--- src/rtl/vote_round_ctrl.sv ---
// Round controller for an N-voter threshold vote: collects first votes per voter
// until all have voted or the round times out, then holds the decision on a valid/ready handshake.
module vote_round_ctrl #(
    parameter int N_VOTERS  = 4,
    parameter int THRESHOLD = 3,
    parameter int TIMEOUT   = 15,
    parameter int TW        = 4
) (
    input  logic                              clk,
    input  logic                              rst_n,
    input  logic                              start,
    input  logic [N_VOTERS-1:0]               vote_valid,
    input  logic [N_VOTERS-1:0]               vote_val,
    output logic [N_VOTERS-1:0]               voted,
    output logic [$clog2(N_VOTERS+1)-1:0]     yes_count,
    output logic                              busy,
    output logic                              result_valid,
    output logic                              result,
    output logic                              timed_out,
    input  logic                              result_ready
);

    localparam int CW = $clog2(N_VOTERS+1);

    typedef enum logic [1:0] {
        ST_IDLE    = 2'd0,
        ST_COLLECT = 2'd1,
        ST_DONE    = 2'd2
    } state_t;

    state_t                state_q, state_d;
    logic [N_VOTERS-1:0]   voted_q, voted_d;
    logic [CW-1:0]         yes_q, yes_d;
    logic [TW-1:0]         timer_q, timer_d;
    logic                  result_q, result_d;
    logic                  timed_out_q, timed_out_d;

    logic [N_VOTERS-1:0]   accept;
    logic [N_VOTERS-1:0]   accept_yes;
    logic [N_VOTERS-1:0]   voted_merge;
    logic [CW-1:0]         new_yes;
    logic [CW-1:0]         yes_merge;
    logic                  all_in;
    logic                  timer_hit;
    logic                  launch;

    // Only the first vote of each voter in a round is accepted.
    for (genvar gi = 0; gi < N_VOTERS; gi++) begin : g_accept
        assign accept[gi]     = vote_valid[gi] & ~voted_q[gi];
        assign accept_yes[gi] = accept[gi] & vote_val[gi];
    end

    always_comb begin
        new_yes = '0;
        for (int i = 0; i < N_VOTERS; i++) begin
            new_yes = new_yes + CW'(accept_yes[i]);
        end
    end

    assign voted_merge = voted_q | accept;
    assign yes_merge   = yes_q + new_yes;
    assign all_in      = &voted_merge;
    assign timer_hit   = (timer_q == TW'(TIMEOUT - 1));

    // A new round opens from IDLE, or back-to-back from DONE on the accepting cycle.
    assign launch = start & ((state_q == ST_IDLE) |
                             ((state_q == ST_DONE) & result_ready));

    always_comb begin
        state_d     = state_q;
        voted_d     = voted_q;
        yes_d       = yes_q;
        timer_d     = timer_q;
        result_d    = result_q;
        timed_out_d = timed_out_q;

        unique case (state_q)
            ST_IDLE: begin
                if (start) begin
                    state_d = ST_COLLECT;
                end
            end
            ST_COLLECT: begin
                voted_d = voted_merge;
                yes_d   = yes_merge;
                timer_d = timer_q + TW'(1);
                // Completion takes priority over a coincident timeout.
                if (all_in || timer_hit) begin
                    state_d     = ST_DONE;
                    result_d    = (yes_merge >= CW'(THRESHOLD));
                    timed_out_d = ~all_in;
                end
            end
            ST_DONE: begin
                if (result_ready) begin
                    state_d = start ? ST_COLLECT : ST_IDLE;
                end
            end
            default: begin
                state_d = ST_IDLE;
            end
        endcase

        if (launch) begin
            voted_d     = '0;
            yes_d       = '0;
            timer_d     = '0;
            result_d    = 1'b0;
            timed_out_d = 1'b0;
        end
    end

    always_ff @(posedge clk or negedge rst_n) begin
        if (!rst_n) begin
            state_q     <= ST_IDLE;
            voted_q     <= '0;
            yes_q       <= '0;
            timer_q     <= '0;
            result_q    <= 1'b0;
            timed_out_q <= 1'b0;
        end else begin
            state_q     <= state_d;
            voted_q     <= voted_d;
            yes_q       <= yes_d;
            timer_q     <= timer_d;
            result_q    <= result_d;
            timed_out_q <= timed_out_d;
        end
    end

    assign voted        = voted_q;
    assign yes_count    = yes_q;
    assign busy         = (state_q != ST_IDLE);
    assign result_valid = (state_q == ST_DONE);
    assign result       = result_q;
    assign timed_out    = timed_out_q;

endmodule

--- config.mk ---
export PLATFORM = ihp-sg13g2
export DESIGN_NAME = vote_round_ctrl
export DESIGN_NICKNAME = d
export VERILOG_FILES = /design/src/rtl/vote_round_ctrl.sv
export SDC_FILE = /design/constraint.sdc
export NUM_CORES = 1
export LEC_CHECK = 0
export ABC_AREA = 1
export ABC_CLOCK_PERIOD_IN_PS = 1250
export BUFFER_PORTS_ARGS = -buffer_cell sg13g2_buf_1
export CAP_MARGIN = 5
export CORE_MARGIN = 24
export CORE_UTILIZATION = 39
export CTS_CLUSTER_SIZE = 7
export DETAILED_ROUTE_END_ITERATION = 7
export PLACE_DENSITY = 0.58
export SYNTH_ARGS = -nofsm -noshare
export SYNTH_HDL_FRONTEND = slang
export SYNTH_SLANG_ARGS = --single-unit
--- constraint.sdc ---
create_clock -name clk -period 1.25 [get_ports clk]
set_input_delay 0.0625 -clock clk [delete_from_list [all_inputs] [get_ports clk]]
set_output_delay 0.0625 -clock clk [all_outputs]
set_load 0.05 [all_outputs]
--- ihp-sg13g2_excerpts/config.mk ---
# Excerpt of ihp-sg13g2/config.mk
# The design's config.mk overrides what is set with ?=.
export DONT_USE_CELLS += \
sg13g2_lgcp_1 \
sg13g2_sighold \
sg13g2_slgcp_1 \
sg13g2_dfrbp_2
export IO_PLACER_V ?= Metal2
export IO_PLACER_H ?= Metal3
export CORE_MARGIN ?= 17.5
export PLACE_DENSITY ?= 0.65
export MIN_ROUTING_LAYER    ?= Metal2
export MAX_ROUTING_LAYER    ?= Metal5
--- ihp-sg13g2_excerpts/tech.lef ---
# Excerpt of ihp-sg13g2/lef/sg13g2_tech.lef
LAYER Metal2
  TYPE ROUTING ;
  DIRECTION VERTICAL ;
  PITCH 0.48 ;
  WIDTH 0.20 ;
END Metal2
LAYER Metal3
  TYPE ROUTING ;
  DIRECTION HORIZONTAL ;
  PITCH 0.42 ;
  WIDTH 0.20 ;
END Metal3
LAYER Metal4
  TYPE ROUTING ;
  DIRECTION VERTICAL ;
  PITCH 0.48 ;
  WIDTH 0.20 ;
END Metal4
LAYER Metal5
  TYPE ROUTING ;
  DIRECTION HORIZONTAL ;
  PITCH 0.42 ;
  WIDTH 0.20 ;
END Metal5
# Excerpt of ihp-sg13g2/lef/sg13g2_stdcell.lef
SITE CoreSite
  CLASS CORE ;
  SIZE 0.48 BY 3.78 ;
END CoreSite
--- ihp-sg13g2_excerpts/setRC.tcl ---
# Excerpt of ihp-sg13g2/setRC.tcl
# Resistance in kohm and capacitance in pF, per um of wire. Final timing uses extracted values instead.
set_layer_rc -layer Metal2 -resistance 2.53519E-03 -capacitance 1.69121E-04
set_layer_rc -layer Metal3 -resistance 1.54329E-03 -capacitance 1.82832E-04
set_layer_rc -layer Metal4 -resistance 6.31424E-04 -capacitance 1.66454E-04
set_layer_rc -layer Metal5 -resistance 6.84051E-04 -capacitance 8.57431E-05
set_wire_rc -signal -resistance 2.07259E-03 -capacitance 1.73072E-04
set_wire_rc -clock -resistance 2.48603E-03 -capacitance 1.44812E-04
--- ihp-sg13g2_excerpts/cells.lib ---
/* Parts of the Liberty data used for synthesis and timing (excerpt, values as in the source).
   Cells: for some kinds of gate, the type with the most total area after synthesis (run 1). It also
   covers part of the worst setup path after synthesis (run 1). Some of that path's arcs have their
   delay table, with only the index points near the path's slews and loads. The other tables are
   samples, cut to their first index points. Everything else is left out. */
/* ihp-sg13g2/lib/sg13g2_stdcell_typ_1p20V_25C.lib */
library (sg13g2_stdcell_typ_1p20V_25C) {
  delay_model : table_lookup;
  capacitive_load_unit (1,pf);
  leakage_power_unit : "1pW";
  time_unit : "1ns";
  voltage_unit : "1V";
  input_threshold_pct_fall : 50;
  input_threshold_pct_rise : 50;
  nom_temperature : 25;
  nom_voltage : 1.2;
  output_threshold_pct_fall : 50;
  output_threshold_pct_rise : 50;
  slew_lower_threshold_pct_fall : 20;
  slew_lower_threshold_pct_rise : 20;
  slew_upper_threshold_pct_fall : 80;
  slew_upper_threshold_pct_rise : 80;
  operating_conditions (sg13g2_stdcell_typ_1p20V_25C) {
    process : 1;
    temperature : 25;
    voltage : 1.2;
  }
  lu_table_template (TIMING_DELAY_7x7ds1) {
    variable_1 : input_net_transition;
    variable_2 : total_output_net_capacitance;
  }
  power_lut_template (passive_POWER_7x1ds1) {
    variable_1 : input_transition_time;
  }
  cell (sg13g2_a21oi_1) {
    area : 9.072;
    cell_leakage_power : 114.477;
    pin (Y) {
      direction : "output";
      function : "!((A1*A2)+B1)";
      max_capacitance : 0.3;
    }
    pin (A1) {
      direction : "input";
      capacitance : 0.00301392;
      rise_capacitance : 0.00298592;
      fall_capacitance : 0.00304192;
    }
    pin (A2) {
      direction : "input";
      capacitance : 0.00304949;
      rise_capacitance : 0.00309582;
      fall_capacitance : 0.00300316;
    }
    pin (B1) {
      direction : "input";
      capacitance : 0.00287829;
      rise_capacitance : 0.0029488;
      fall_capacitance : 0.00280779;
    }
  }
  cell (sg13g2_a21oi_2) {
    area : 14.5152;
    pin (Y) {
      direction : "output";
      function : "!((A1*A2)+B1)";
      max_capacitance : 0.6;
      timing () {
        related_pin : "A1";
        timing_sense : negative_unate;
        timing_type : combinational;
        cell_rise (TIMING_DELAY_7x7ds1) {
          index_1 ("0.0186, 0.0966");
          index_2 ("0.001, 0.0468");
          values ( \
            "0.0426892, 0.17852", \
            "0.0672979, 0.210893" \
          );
        }
      }
    }
    pin (A1) {
      direction : "input";
      capacitance : 0.00581304;
      rise_capacitance : 0.00575811;
      fall_capacitance : 0.00586796;
    }
    pin (A2) {
      direction : "input";
      capacitance : 0.00608028;
      rise_capacitance : 0.00617136;
      fall_capacitance : 0.0059892;
    }
    pin (B1) {
      direction : "input";
      capacitance : 0.00564011;
      rise_capacitance : 0.00578165;
      fall_capacitance : 0.00549856;
    }
  }
  cell (sg13g2_dfrbpq_1) {
    area : 48.9888;
    cell_leakage_power : 510.516;
    pin (Q) {
      direction : "output";
      function : "IQ";
      max_capacitance : 0.3;
    }
    pin (CLK) {
      direction : "input";
      capacitance : 0.00276968;
      rise_capacitance : 0.00296935;
      fall_capacitance : 0.00253673;
      internal_power () {
        rise_power (passive_POWER_7x1ds1) {
          index_1 ("0.0186, 0.0966, 0.174");
          values ( \
            "0.0110468, 0.0106605, 0.0106869" \
          );
        }
      }
    }
    pin (D) {
      direction : "input";
      capacitance : 0.00141962;
      rise_capacitance : 0.00140953;
      fall_capacitance : 0.00142972;
    }
    pin (RESET_B) {
      direction : "input";
      capacitance : 0.00508666;
      rise_capacitance : 0.00509659;
      fall_capacitance : 0.00507838;
    }
    ff (IQ,IQN) {
      clear : "RESET_B'";
      clocked_on : "CLK";
      next_state : "D";
    }
  }
  cell (sg13g2_inv_1) {
    area : 5.4432;
    cell_leakage_power : 63.0032;
    pin (Y) {
      direction : "output";
      function : "!(A)";
      max_capacitance : 0.3;
    }
    pin (A) {
      direction : "input";
      capacitance : 0.00286745;
      rise_capacitance : 0.0029192;
      fall_capacitance : 0.00281571;
    }
  }
  cell (sg13g2_inv_4) {
    area : 10.8864;
    pin (Y) {
      direction : "output";
      function : "!(A)";
      max_capacitance : 1.2;
      timing () {
        related_pin : "A";
        timing_sense : negative_unate;
        timing_type : combinational;
        cell_fall (TIMING_DELAY_7x7ds1) {
          index_1 ("0.0966, 0.174, 0.3294, 0.6408");
          index_2 ("0.001, 0.0936");
          values ( \
            "0.0319803, 0.117677", \
            "0.0399339, 0.151627", \
            "0.0498548, 0.202455", \
            "0.0632911, 0.277363" \
          );
        }
      }
    }
    pin (A) {
      direction : "input";
      capacitance : 0.0112211;
      rise_capacitance : 0.0114223;
      fall_capacitance : 0.0110198;
    }
  }
  cell (sg13g2_nand2_1) {
    area : 7.2576;
    cell_leakage_power : 81.2456;
    pin (Y) {
      direction : "output";
      function : "!(A*B)";
      max_capacitance : 0.3;
    }
    pin (A) {
      direction : "input";
      capacitance : 0.00288593;
      rise_capacitance : 0.00292764;
      fall_capacitance : 0.00284422;
    }
    pin (B) {
      direction : "input";
      capacitance : 0.00297812;
      rise_capacitance : 0.00309603;
      fall_capacitance : 0.0028602;
    }
  }
  cell (sg13g2_nand3_1) {
    area : 9.072;
    pin (Y) {
      direction : "output";
      function : "!(A*B*C)";
      max_capacitance : 0.3;
      timing () {
        related_pin : "B";
        timing_sense : negative_unate;
        timing_type : combinational;
        cell_fall (TIMING_DELAY_7x7ds1) {
          index_1 ("0.0186, 0.0966");
          index_2 ("0.001, 0.0234");
          values ( \
            "0.0533148, 0.188643", \
            "0.0793009, 0.223065" \
          );
        }
      }
    }
    pin (A) {
      direction : "input";
      capacitance : 0.00287977;
      rise_capacitance : 0.00291574;
      fall_capacitance : 0.0028438;
    }
    pin (B) {
      direction : "input";
      capacitance : 0.00300949;
      rise_capacitance : 0.00311491;
      fall_capacitance : 0.00290407;
    }
    pin (C) {
      direction : "input";
      capacitance : 0.00297917;
      rise_capacitance : 0.00310025;
      fall_capacitance : 0.00285809;
    }
  }
  cell (sg13g2_nor2_1) {
    area : 7.2576;
    cell_leakage_power : 82.9235;
    pin (Y) {
      direction : "output";
      function : "!(A+B)";
      max_capacitance : 0.3;
    }
    pin (A) {
      direction : "input";
      capacitance : 0.00304068;
      rise_capacitance : 0.00301218;
      fall_capacitance : 0.00306918;
    }
    pin (B) {
      direction : "input";
      capacitance : 0.00291906;
      rise_capacitance : 0.00299277;
      fall_capacitance : 0.00284534;
    }
  }
  cell (sg13g2_nor3_1) {
    area : 9.072;
    pin (Y) {
      direction : "output";
      function : "!(A+B+C)";
      max_capacitance : 0.3;
      timing () {
        related_pin : "C";
        timing_sense : negative_unate;
        timing_type : combinational;
        cell_fall (TIMING_DELAY_7x7ds1) {
          index_1 ("0.0186, 0.0966");
          index_2 ("0.001, 0.0234");
          values ( \
            "0.0238641, 0.073307", \
            "0.0474234, 0.119443" \
          );
        }
      }
    }
    pin (A) {
      direction : "input";
      capacitance : 0.00301098;
      rise_capacitance : 0.00297013;
      fall_capacitance : 0.00305182;
    }
    pin (B) {
      direction : "input";
      capacitance : 0.00302226;
      rise_capacitance : 0.00301265;
      fall_capacitance : 0.00303188;
    }
    pin (C) {
      direction : "input";
      capacitance : 0.00289876;
      rise_capacitance : 0.00297618;
      fall_capacitance : 0.00282134;
    }
  }
}
* Cells and area after synthesis (run 1), for the excerpt's cell types
** Instances and area
- dfrbpq_1 :: count 15, total area 734.8 µm²
- nand2_1 :: count 22, total area 159.7 µm²
- nand3_1 :: count 8, total area 72.6 µm²
- nor2_1 :: count 10, total area 72.6 µm²
- inv_1 :: count 13, total area 70.8 µm²
- a21oi_1 :: count 7, total area 63.5 µm²
- nor3_1 :: count 7, total area 63.5 µm²
- a21oi_2 :: count 3, total area 43.5 µm²
- inv_4 :: count 1, total area 10.9 µm²
- types not in the excerpt (11) :: count 25, total area 259.5 µm²
- all cells :: count 111, total area 1551.3 µm²

* Cell delays on the worst setup path before layout (run 1)
OpenSTA, ideal clock, no wires.
** Launch
- Path type :: flip-flop to flip-flop
- Clock arrival at the launching flip-flop :: 0.0000 ns
** Arc by arc
- dfrbpq_1 :: timing arc CLK -> Q, edge in and out rise -> rise, input transition 0.0000 ns, load capacitance 0.0614 pF, arc delay 0.3183 ns
- inv_4 :: timing arc A -> Y, edge in and out rise -> fall, input transition 0.2555 ns, load capacitance 0.0114 pF, arc delay 0.0601 ns
- nor2b_2 :: timing arc B_N -> Y, edge in and out fall -> fall, input transition 0.0471 ns, load capacitance 0.0055 pF, arc delay 0.0894 ns
- nand2_2 :: timing arc A -> Y, edge in and out fall -> rise, input transition 0.0272 ns, load capacitance 0.0091 pF, arc delay 0.0347 ns
- nand3_1 :: timing arc B -> Y, edge in and out rise -> fall, input transition 0.0615 ns, load capacitance 0.0088 pF, arc delay 0.1162 ns
- a21oi_1 :: timing arc A2 -> Y, edge in and out fall -> rise, input transition 0.0989 ns, load capacitance 0.0058 pF, arc delay 0.1128 ns
- a21oi_2 :: timing arc B1 -> Y, edge in and out rise -> fall, input transition 0.0852 ns, load capacitance 0.0083 pF, arc delay 0.0489 ns
- nor2_2 :: timing arc B -> Y, edge in and out fall -> rise, input transition 0.0518 ns, load capacitance 0.0125 pF, arc delay 0.0777 ns
- nor3_1 :: timing arc C -> Y, edge in and out rise -> fall, input transition 0.0737 ns, load capacitance 0.0028 pF, arc delay 0.0459 ns
- nor2_1 :: timing arc B -> Y, edge in and out fall -> rise, input transition 0.0655 ns, load capacitance 0.0058 pF, arc delay 0.0794 ns
- nand2_1 :: timing arc A -> Y, edge in and out rise -> fall, input transition 0.0744 ns, load capacitance 0.0059 pF, arc delay 0.0698 ns
- a21oi_2 :: timing arc A1 -> Y, edge in and out fall -> rise, input transition 0.0549 ns, load capacitance 0.0014 pF, arc delay 0.0554 ns
** End of the path
- Data arrival time :: 1.1086 ns
- Required time :: 1.1278 ns
- Path slack :: 0.0192 ns

==> flow_summary.yaml, run 1 <==
min_path:
  min_path_type: "in2reg"
  hp-start: "result_ready"
  min_path_cells: 4
  worstHoldEndpoint: "state_q[1]"
power_and_ir_drop:
  ir_drop_mv: 5.21
  power.total_mw: 2.13
  p_per_area_nw_per_um2: 1150
  p_leak_nw: 127
cts:
  ctsHtreeMaxLevel: 2
  hold_buffers: 0
  clockBufferDepth: 2
  worstSkewPairLatency_ps: 190
  clock-sinks: 15
  cts-buffers-inserted: 5
  clk_pin_slew_ps: 50
  cts_tree: "built"
  root_buffer: "buf_2"
timing:
  drv_fanout: 0
  layout_setup_ws_ps: 45.0
  setup_viol: 0
  final.setup_skew_ps: 4.84
  fin_crit_sh: 0.964
  drv_slew: 0
  worstMarginPinSlew_ps: 224
  rsz0062_at_grt: "true"
  clock.fmax_ghz: 0.830
  hold_viol_final: 0
  period_minus_slack_ps: 1210
  maxSlewHeadroom: 0.911
worst_setup_path:
  worst-path-max-fanout: 4
  ff2ff_setup_slack_ps: 40
  arrival_ps: 1280
  rr_worst_depth: 11
  cp-start-kind: "register"
  cp.required_ps: 1320
  end_kind: "register"
  critPathKind: "reg2reg"
  r2r-end: "result"
  r2r-start: "voted[0]"
floorplanning:
  die_w_microns: 111
  num_io_pins: 23
  start_util: 0.408
  core_sq_um: 3800
  taps: 0
  die_area_sq_um: 12300
  rows: 16
  die_h_microns: 111
status:
  outcome: "complete, no violations"
layout:
  fin_cells: 147
  antenna_cells: 0
  syn_to_final_growth_pct: 19.1
  fin_area_sq_um: 1850
  multi_input_area_sq_um: 737
  drive_gt1_frac: 0.163
  fill_cells: 245
  final_net_count: 160
  final_util: 0.486
  regArea_sq_um: 738
flow_run:
  cap_violations: 0
synthesis:
  syn_avg_cell_area_sq_um: 14.0
  yosysWarnings: 1
  ys_types: 20
  synth_top_area_frac: 0.474
  yosys.area.top_type: "dfrbpq_1"
  syn_inst: 111
  mappedNetlistNets: 123
  syn-cell-area_sq_um: 1550
  synth_seq_area_share: 0.474
  yosys_register_bits: 15
  netlist_top_cells_area: "dfrbpq_1, nand2_1, nand3_1, nor2_1, inv_1"
global_route:
  grt_pass1_vias: 824
  antenna_found_initial: 0
  overflow: 0
  track_usage: 0.0368
  grt_pass1_wl_microns: 4880
  grt_max_degree: 8
placement:
  place_area_sq_um: 1740
  place_ws_ps: 111
  routabilityCongestion: 0.519
  dp_hpwl_microns: 2460
  dp.cells: 137
  io_buffers: 22
drt:
  drt-total-wl_microns: 3120
  drtAntennaViolNets: 0
  wl_metal3_microns: 1490
  viasPerCell: 5.55
  post_drt_wl_per_cell_microns: 21.2
  vias: 816
  drt-pass1-iter-count: 4
  remaining_drc_errors: 0
  metal2_length_microns: 1580
  dr_wl_metal4_microns: 44
  dr.first_iter.drc_count: 55
==> sequential cells by signal (all words and copies together) (netlist names) <==
register,cells
timer_q,4
voted,4
yes_count,3
state_q,2
result,1
timed_out,1
==> synth_stat cells <==
cell type,instances
nand2_1,22
dfrbpq_1,15
inv_1,13
nor2_1,10
nand3_1,8
a21oi_1,7
nor3_1,7
nand2b_1,5
a21oi_2,3
inv_2,3
o21ai_1,3
a21o_1,2
nand2_2,2
nand4_1,2
nor2_2,2
nor2b_1,2
xnor2_1,2
inv_4,1
nand2b_2,1
nor2b_2,1
==> cell type report <==
class,count,share of cell area
multi-input combinational,79,0.399
timing repair buffer,30,0.118
clock inverter,1,0.00295
clock buffer,5,0.0246
sequential,15,0.400
inverter,17,0.0560
==> per-stage QoR <==
step	setup TNS, ps	hold WS [ps]
6_report	0	93.0
5_1_grt	-145	87.3
4_1_cts	0	92.4
3_5_place_dp	0	287
3_3_place_gp	0	283
2_1_floorplan	0	160
==> critical path: stages, from the launching register on <==
cell and delay (ps):
dfrbpq_2 200, inv_4 30, nand3_1 90, nand2b_2 60
nand3_1 140, nand3_1 100, a21oi_2 90, nor2_2 100
nor3_2 50, nor2_1 80, nand2_1 80, a21oi_2 60
==> metal layers <==
| metal | track usage | part of all wire | up-vias |
|---|---|---|---|
| Metal5 | 0 | 0 | - |
| Metal4 | 0 | 0.014 | 0 |
| Metal3 | 0.0628 | 0.48 | 10 |
| Metal2 | 0.0872 | 0.51 | 365 |
| Metal1 | - | - | 441 |
==> how the worst max path moves through the flow <==
stage	from	end	slack (ps)	cells after the start
6_report	voted[0]	result	40	11
5_1_grt	voted[0]	result	-70	11
4_1_cts	voted[0]	yes_count[2]	80	10
3_5_place_dp	voted[0]	result	110	10
3_3_place_gp	voted[2]	result	130	10
2_1_floorplan	voted[0]	result	20	11
==> power by group <==
part | internal (mW) | total [mW] | switching, mW
clock network | 0.0815 | 0.195 | 0.113
registers | 0.940 | 1.02 | 0.0815
logic | 0.284 | 0.916 | 0.632
==> cells in the final DEF (no fill, tap or decap) <==
cell and n:
a21o_1 2, a21oi_1 6, a21oi_2 4, buf_1 30
buf_2 5, dfrbpq_1 13, dfrbpq_2 2, inv_1 14
inv_2 3, inv_4 1, nand2_1 21, nand2_2 3
nand2b_1 5, nand2b_2 1, nand3_1 8, nand4_1 2
nor2_1 10, nor2_2 2, nor2b_1 2, nor2b_2 1
nor3_1 5, nor3_2 2, o21ai_1 3, xnor2_1 2
==> repair_timing <==
item | in CTS | in global routing
resized for setup | 0 | 6
setup buffers | 0 | 4
setup endpoints to repair | 0 | 2
endpoints found under the hold margin | 0 | 0
==> logic make-up (layout without fill, tap and decap cells) <==
group,count (synthesis),count (layout),synth area share
flip-flops,15,15,0.474
buffers and inverters,17,53,0.0667
XOR/XNOR,2,2,0.0187
AO/OA/AOI/OAI,15,15,0.103
AND/OR/NAND/NOR,62,62,0.338
(Power assumes the default switching activity.)
==> run 2, diff against run 1 <==
PLACE_DENSITY = 0.59   (was 0.58)
==> run 2 against run 1 <==
Against the previous run: non-clock buffer count is 3 lower; sequential cell count stayed put; critical path depth is 1 lower; largest power group unchanged; first-iteration DRC count is 9.1% lower; fmax is 2.6% higher; clock power is 4% lower; utilization is 0.86 points lower; via count is 4.8% lower; clock skew hardly changed; design area is 1.8% lower.
==> flow_summary.yaml, run 2 (same netlist as run 1, synthesis figures left out) <==
status:
  outcome: "complete, no violations"
power_and_ir_drop:
  p_per_area_nw_per_um2: 1160
  p_leak_nw: 130
  ir_drop_mv: 7.91
cts:
  cts-buffers-inserted: 5
  ctsHtreeMaxLevel: 2
  worstSkewPairLatency_ps: 180
  clk_pin_slew_ps: 50
  clockBufferDepth: 2
  root_buffer: "buf_2"
  clock-sinks: 15
  cts_tree: "built"
min_path:
  min_path_type: "in2reg"
worst_setup_path:
  critPathKind: "reg2reg"
  cp-start-kind: "register"
  critPathSlowestCell: "dfrbpq_2"
  cp.buffers_inverters: 1
  path_cells: "inv_4 > nor2b_2 > nand2_2 > nand3_1 > nand3_1 > nand2_1 > xnor2_1 > nor3_2 > nor2b_1 > a21oi_2"
  end_kind: "register"
  cp_top_family: "simple AND/OR/NAND/NOR gates"
  cp.required_ps: 1320
  worst-path-max-fanout: 4
  crit_path_frequent_cell: "nand3_1"
  arrival_ps: 1240
  cp_slowest_stage_delay_ps: 200
global_route:
  grt_max_degree: 9
  antenna_found_initial: 0
  grt_pass1_vias: 787
  overflow: 0
  grt_pass1_wl_microns: 4600
  track_usage: 0.0345
floorplanning:
  num_io_pins: 23
  die_area_sq_um: 12300
  start_util: 0.408
  core_sq_um: 3800
  taps: 0
  die_w_microns: 111
  die_h_microns: 111
  rows: 16
timing:
  final.setup_skew_ps: 4.66
  hold_viol_final: 0
  clock.fmax_ghz: 0.851
  worstMarginPinSlew_ps: 229
  final.hold.worst_slack_ps: 93.1
  period_minus_slack_ps: 1170
  setup_tns_ps: 0
  maxSlewHeadroom: 0.909
  fin_crit_sh: 0.940
  rsz0062_at_grt: "true"
  setup_viol: 0
  drv_slew: 0
  drv_fanout: 0
layout:
  mostFrequentLayoutCells: "buf_1, nand2_1, inv_1, dfrbpq_1, nor2_1"
  antenna_cells: 0
  mostFrequentLayoutCell: "buf_1"
  final_util: 0.477
  final_net_count: 157
  syn_to_final_growth_pct: 17.0
  drive_gt1_frac: 0.153
drt:
  drt-pass1-iter-count: 4
  drtAntennaViolNets: 0
  remaining_drc_errors: 0
  dr.first_iter.drc_count: 50
  vias: 777
  drt-total-wl_microns: 2940
  viasPerCell: 5.40
  post_drt_wl_per_cell_microns: 20.4
placement:
  io_buffers: 22
  dp_hpwl_microns: 2320
  routabilityCongestion: 0.519
flow_run:
  cap_violations: 0
run 2: cell count changes in the layout (fill, tap and decap cells not counted):
cell / delta
nor3_2: -1
nor3_1: +1
dfrbpq_2: -1
nand2_2: -1
dfrbpq_1: +1
buf_2: +1
buf_1: -4
nand2_1: +1
run 2: stage by stage:
stage               cell area (sq um)  cells  worst slack [ps]  total power [mW]
global route                     1810    144             -27.8              2.24
finish                           1810    144              75.0              2.10
floorplan                        1550    111              19.2              1.69
CTS                              1790    142              81.4              2.10
detailed placement               1730    136              90.9              1.91
global placement                 1730    136               130              1.90
run 2: per-layer routing:
metal,global-route usage,wire (microns)
Metal3,0.0570,1300
Metal4,0,50
Metal2,0.0841,1580
Metal5,0,0
run 2: cell type report:
type / count / area, sq um
clock buffers: 5 / 45.4
clock inverters: 1 / 5.44
fillers: 235 / 1990
inverters: 17 / 103
multi-input cells: 79 / 726
flip-flops and latches: 15 / 737
repair buffers: 27 / 198
run 2: final timing paths:
path                         startpoint      endpoint  slack, ps  cells after the start
setup / recovery               voted[0]        result         80                     10
hold / removal             result_ready    state_q[1]         90                      4
setup reg to reg               voted[0]        result         80                     10
hold reg to reg               timed_out     timed_out        290                      2
max in group asynchronous         rst_n    timer_q[0]        810                      2
min in group asynchronous         rst_n  yes_count[2]        230                      1
run 2: timing repair:
action / CTS / global route
hold endpoints to repair: 0 / 0
hold buffers: 0 / 0
setup buffers: 0 / 2
endpoints found under the setup margin: 0 / 2
resized for setup: 0 / 3
run 2: where the power goes:
| group | total, mW | switching, mW | internal [mW] |
|---|---|---|---|
| sequential | 1.02 | 0.0817 | 0.938 |
| clock | 0.188 | 0.106 | 0.0814 |
| combinational | 0.896 | 0.623 | 0.274 |
run 2: worst reg2reg max path: stages, from the launching register on:
cell      delay, ps
dfrbpq_2        200
inv_4            30
nor2b_2          80
nand2_2          40
nand3_1         150
nand3_1         100
nand2_1          90
xnor2_1         150
nor3_2          110
nor2b_1          50
a21oi_2          60
==> run 3, diff against run 2 <==
CORE_MARGIN = 22   (was 24)
==> run 3 against run 2 <==
Against the previous run: non-clock buffer count down 1; worst hold slack worse by 6.0 ps; die area shrank 7.1%; combinational power is essentially flat; clock skew decreased by 0.59 ps; global-route usage up 0.85 points; critical endpoint unchanged; sequential power about the same; largest power group unchanged.
==> flow_summary.yaml, run 3 (same netlist as run 1, synthesis figures left out) <==
cts:
  clk_pin_slew_ps: 50
  worstSkewPairLatency_ps: 190
  clockBufferDepth: 2
  hold_buffers: 0
  root_buffer: "buf_2"
  cts-buffers-inserted: 5
  clock-sinks: 15
  ctsHtreeMaxLevel: 2
  cts_tree: "built"
timing:
  drv_fanout: 0
  maxSlewHeadroom: 0.909
  hold_viol_final: 0
  fin_crit_sh: 0.931
  clock.fmax_ghz: 0.859
  final.setup_skew_ps: 4.08
  setup_viol: 0
  worstMarginPinSlew_ps: 228
  rsz0062_at_grt: "true"
  layout_setup_ws_ps: 86.3
  period_minus_slack_ps: 1160
  drv_slew: 0
worst_setup_path:
  critPathKind: "reg2reg"
  arrival_ps: 1240
  cp-endpoint: "result"
  cp.required_ps: 1320
  ff2ff_setup_slack_ps: 90
  r2r-start: "voted[0]"
  cp-startpoint: "voted[0]"
  cp-start-kind: "register"
  r2r-end: "result"
  rr_worst_depth: 11
  end_kind: "register"
  worst-path-max-fanout: 4
min_path:
  min_path_type: "in2reg"
layout:
  antenna_cells: 0
  syn_to_final_growth_pct: 16.7
  final_net_count: 156
  fill_cells: 251
  fin_area_sq_um: 1810
  mostFrequentLayoutCell: "buf_1"
  final_util: 0.476
  drive_gt1_frac: 0.161
  fin_cells: 143
  mostFrequentLayoutCells: "buf_1, nand2_1, inv_1, dfrbpq_1, nor2_1"
global_route:
  grt_pass1_vias: 828
  antenna_found_initial: 0
  overflow: 0
  grt_max_degree: 9
  track_usage: 0.0430
  grt_pass1_wl_microns: 5110
drt:
  dr.first_iter.drc_count: 27
  drtAntennaViolNets: 0
  drt-pass1-iter-count: 4
  viasPerCell: 5.46
  post_drt_wl_per_cell_microns: 21.5
  vias: 781
  drt-total-wl_microns: 3070
  remaining_drc_errors: 0
power_and_ir_drop:
  ir_drop_mv: 4.70
  p_leak_nw: 127
  p_per_area_nw_per_um2: 1170
placement:
  routabilityCongestion: 0.473
  dp_hpwl_microns: 2400
  dp.cells: 136
  io_buffers: 22
  place_area_sq_um: 1730
  place_ws_ps: 95.0
floorplanning:
  start_util: 0.408
  rows: 16
  die_area_sq_um: 11500
  core_sq_um: 3800
  die_h_microns: 107
  die_w_microns: 107
  num_io_pins: 23
  taps: 0
flow_run:
  cap_violations: 0
status:
  outcome: "complete, no violations"
[run 3: cell count changes in the layout (fill, tap and decap cells not counted), sizes merged]
cell,delta
buf,-1
[run 3: what timing repair did]
item,in CTS,in global routing
setup buffers,0,1
gates resized for setup,0,4
setup endpoints to repair,0,2
[run 3: worst max-delay path, cell delays in order (launching register included)]
cell	delay, ps
dfrbpq_2	200
inv_4	30
nand3_1	80
nand2b_2	50
nand2_1	60
nand2_2	50
nand3_1	120
a21oi_2	100
nor2_2	60
o21ai_1	120
nand2_1	100
a21oi_2	60
[run 3: worst min path at each step]
| stage | cells past startpoint | startpoint | to |
|---|---|---|---|
| 6_report | 4 | result_ready | state_q[1] |
| 2_1_floorplan | 0 | rst_n | result |
| 5_1_grt | 4 | result_ready | state_q[1] |
| 3_3_place_gp | 4 | result_ready | state_q[1] |
| 4_1_cts | 4 | result_ready | state_q[1] |
| 3_5_place_dp | 2 | timed_out | timed_out |
[run 3: stage by stage]
| step | power, mW | setup TNS (ps) | hold WS, ps |
|---|---|---|---|
| finish | 2.12 | 0 | 87.1 |
| global route | 2.26 | -27.6 | 90.8 |
| CTS | 2.12 | 0 | 88.3 |
| detailed placement | 1.92 | 0 | 284 |
| global placement | 1.90 | 0 | 277 |
| floorplan | 1.69 | 0 | 160 |
[run 3: layout make-up]
| type | instances | area, sq um | share of cell area |
|---|---|---|---|
| multi-input cells | 79 | 729 | 0.403 |
| flip-flops and latches | 15 | 737 | 0.407 |
| clock inverters | 1 | 5.44 | 0.00301 |
| repair buffers | 26 | 191 | 0.105 |
| clock buffers | 5 | 45.4 | 0.0251 |
| inverters | 17 | 103 | 0.0571 |
[run 3: per-layer routing]
layer / routed length (microns) / vias up / part of all wire / GRT usage
Metal1: - / 430 / - / -
Metal2: 1630 / 340 / 0.53 / 0.112
Metal3: 1400 / 11 / 0.45 / 0.0663
Metal4: 45 / 0 / 0.015 / 0
Metal5: 0 / - / 0 / 0
[run 3: power by group]
group / switching [mW] / total (mW) / internal, mW
combinational: 0.621 / 0.895 / 0.274
sequential: 0.0840 / 1.02 / 0.937
clock: 0.118 / 0.199 / 0.0816
total: 0.823 / 2.12 / 1.29
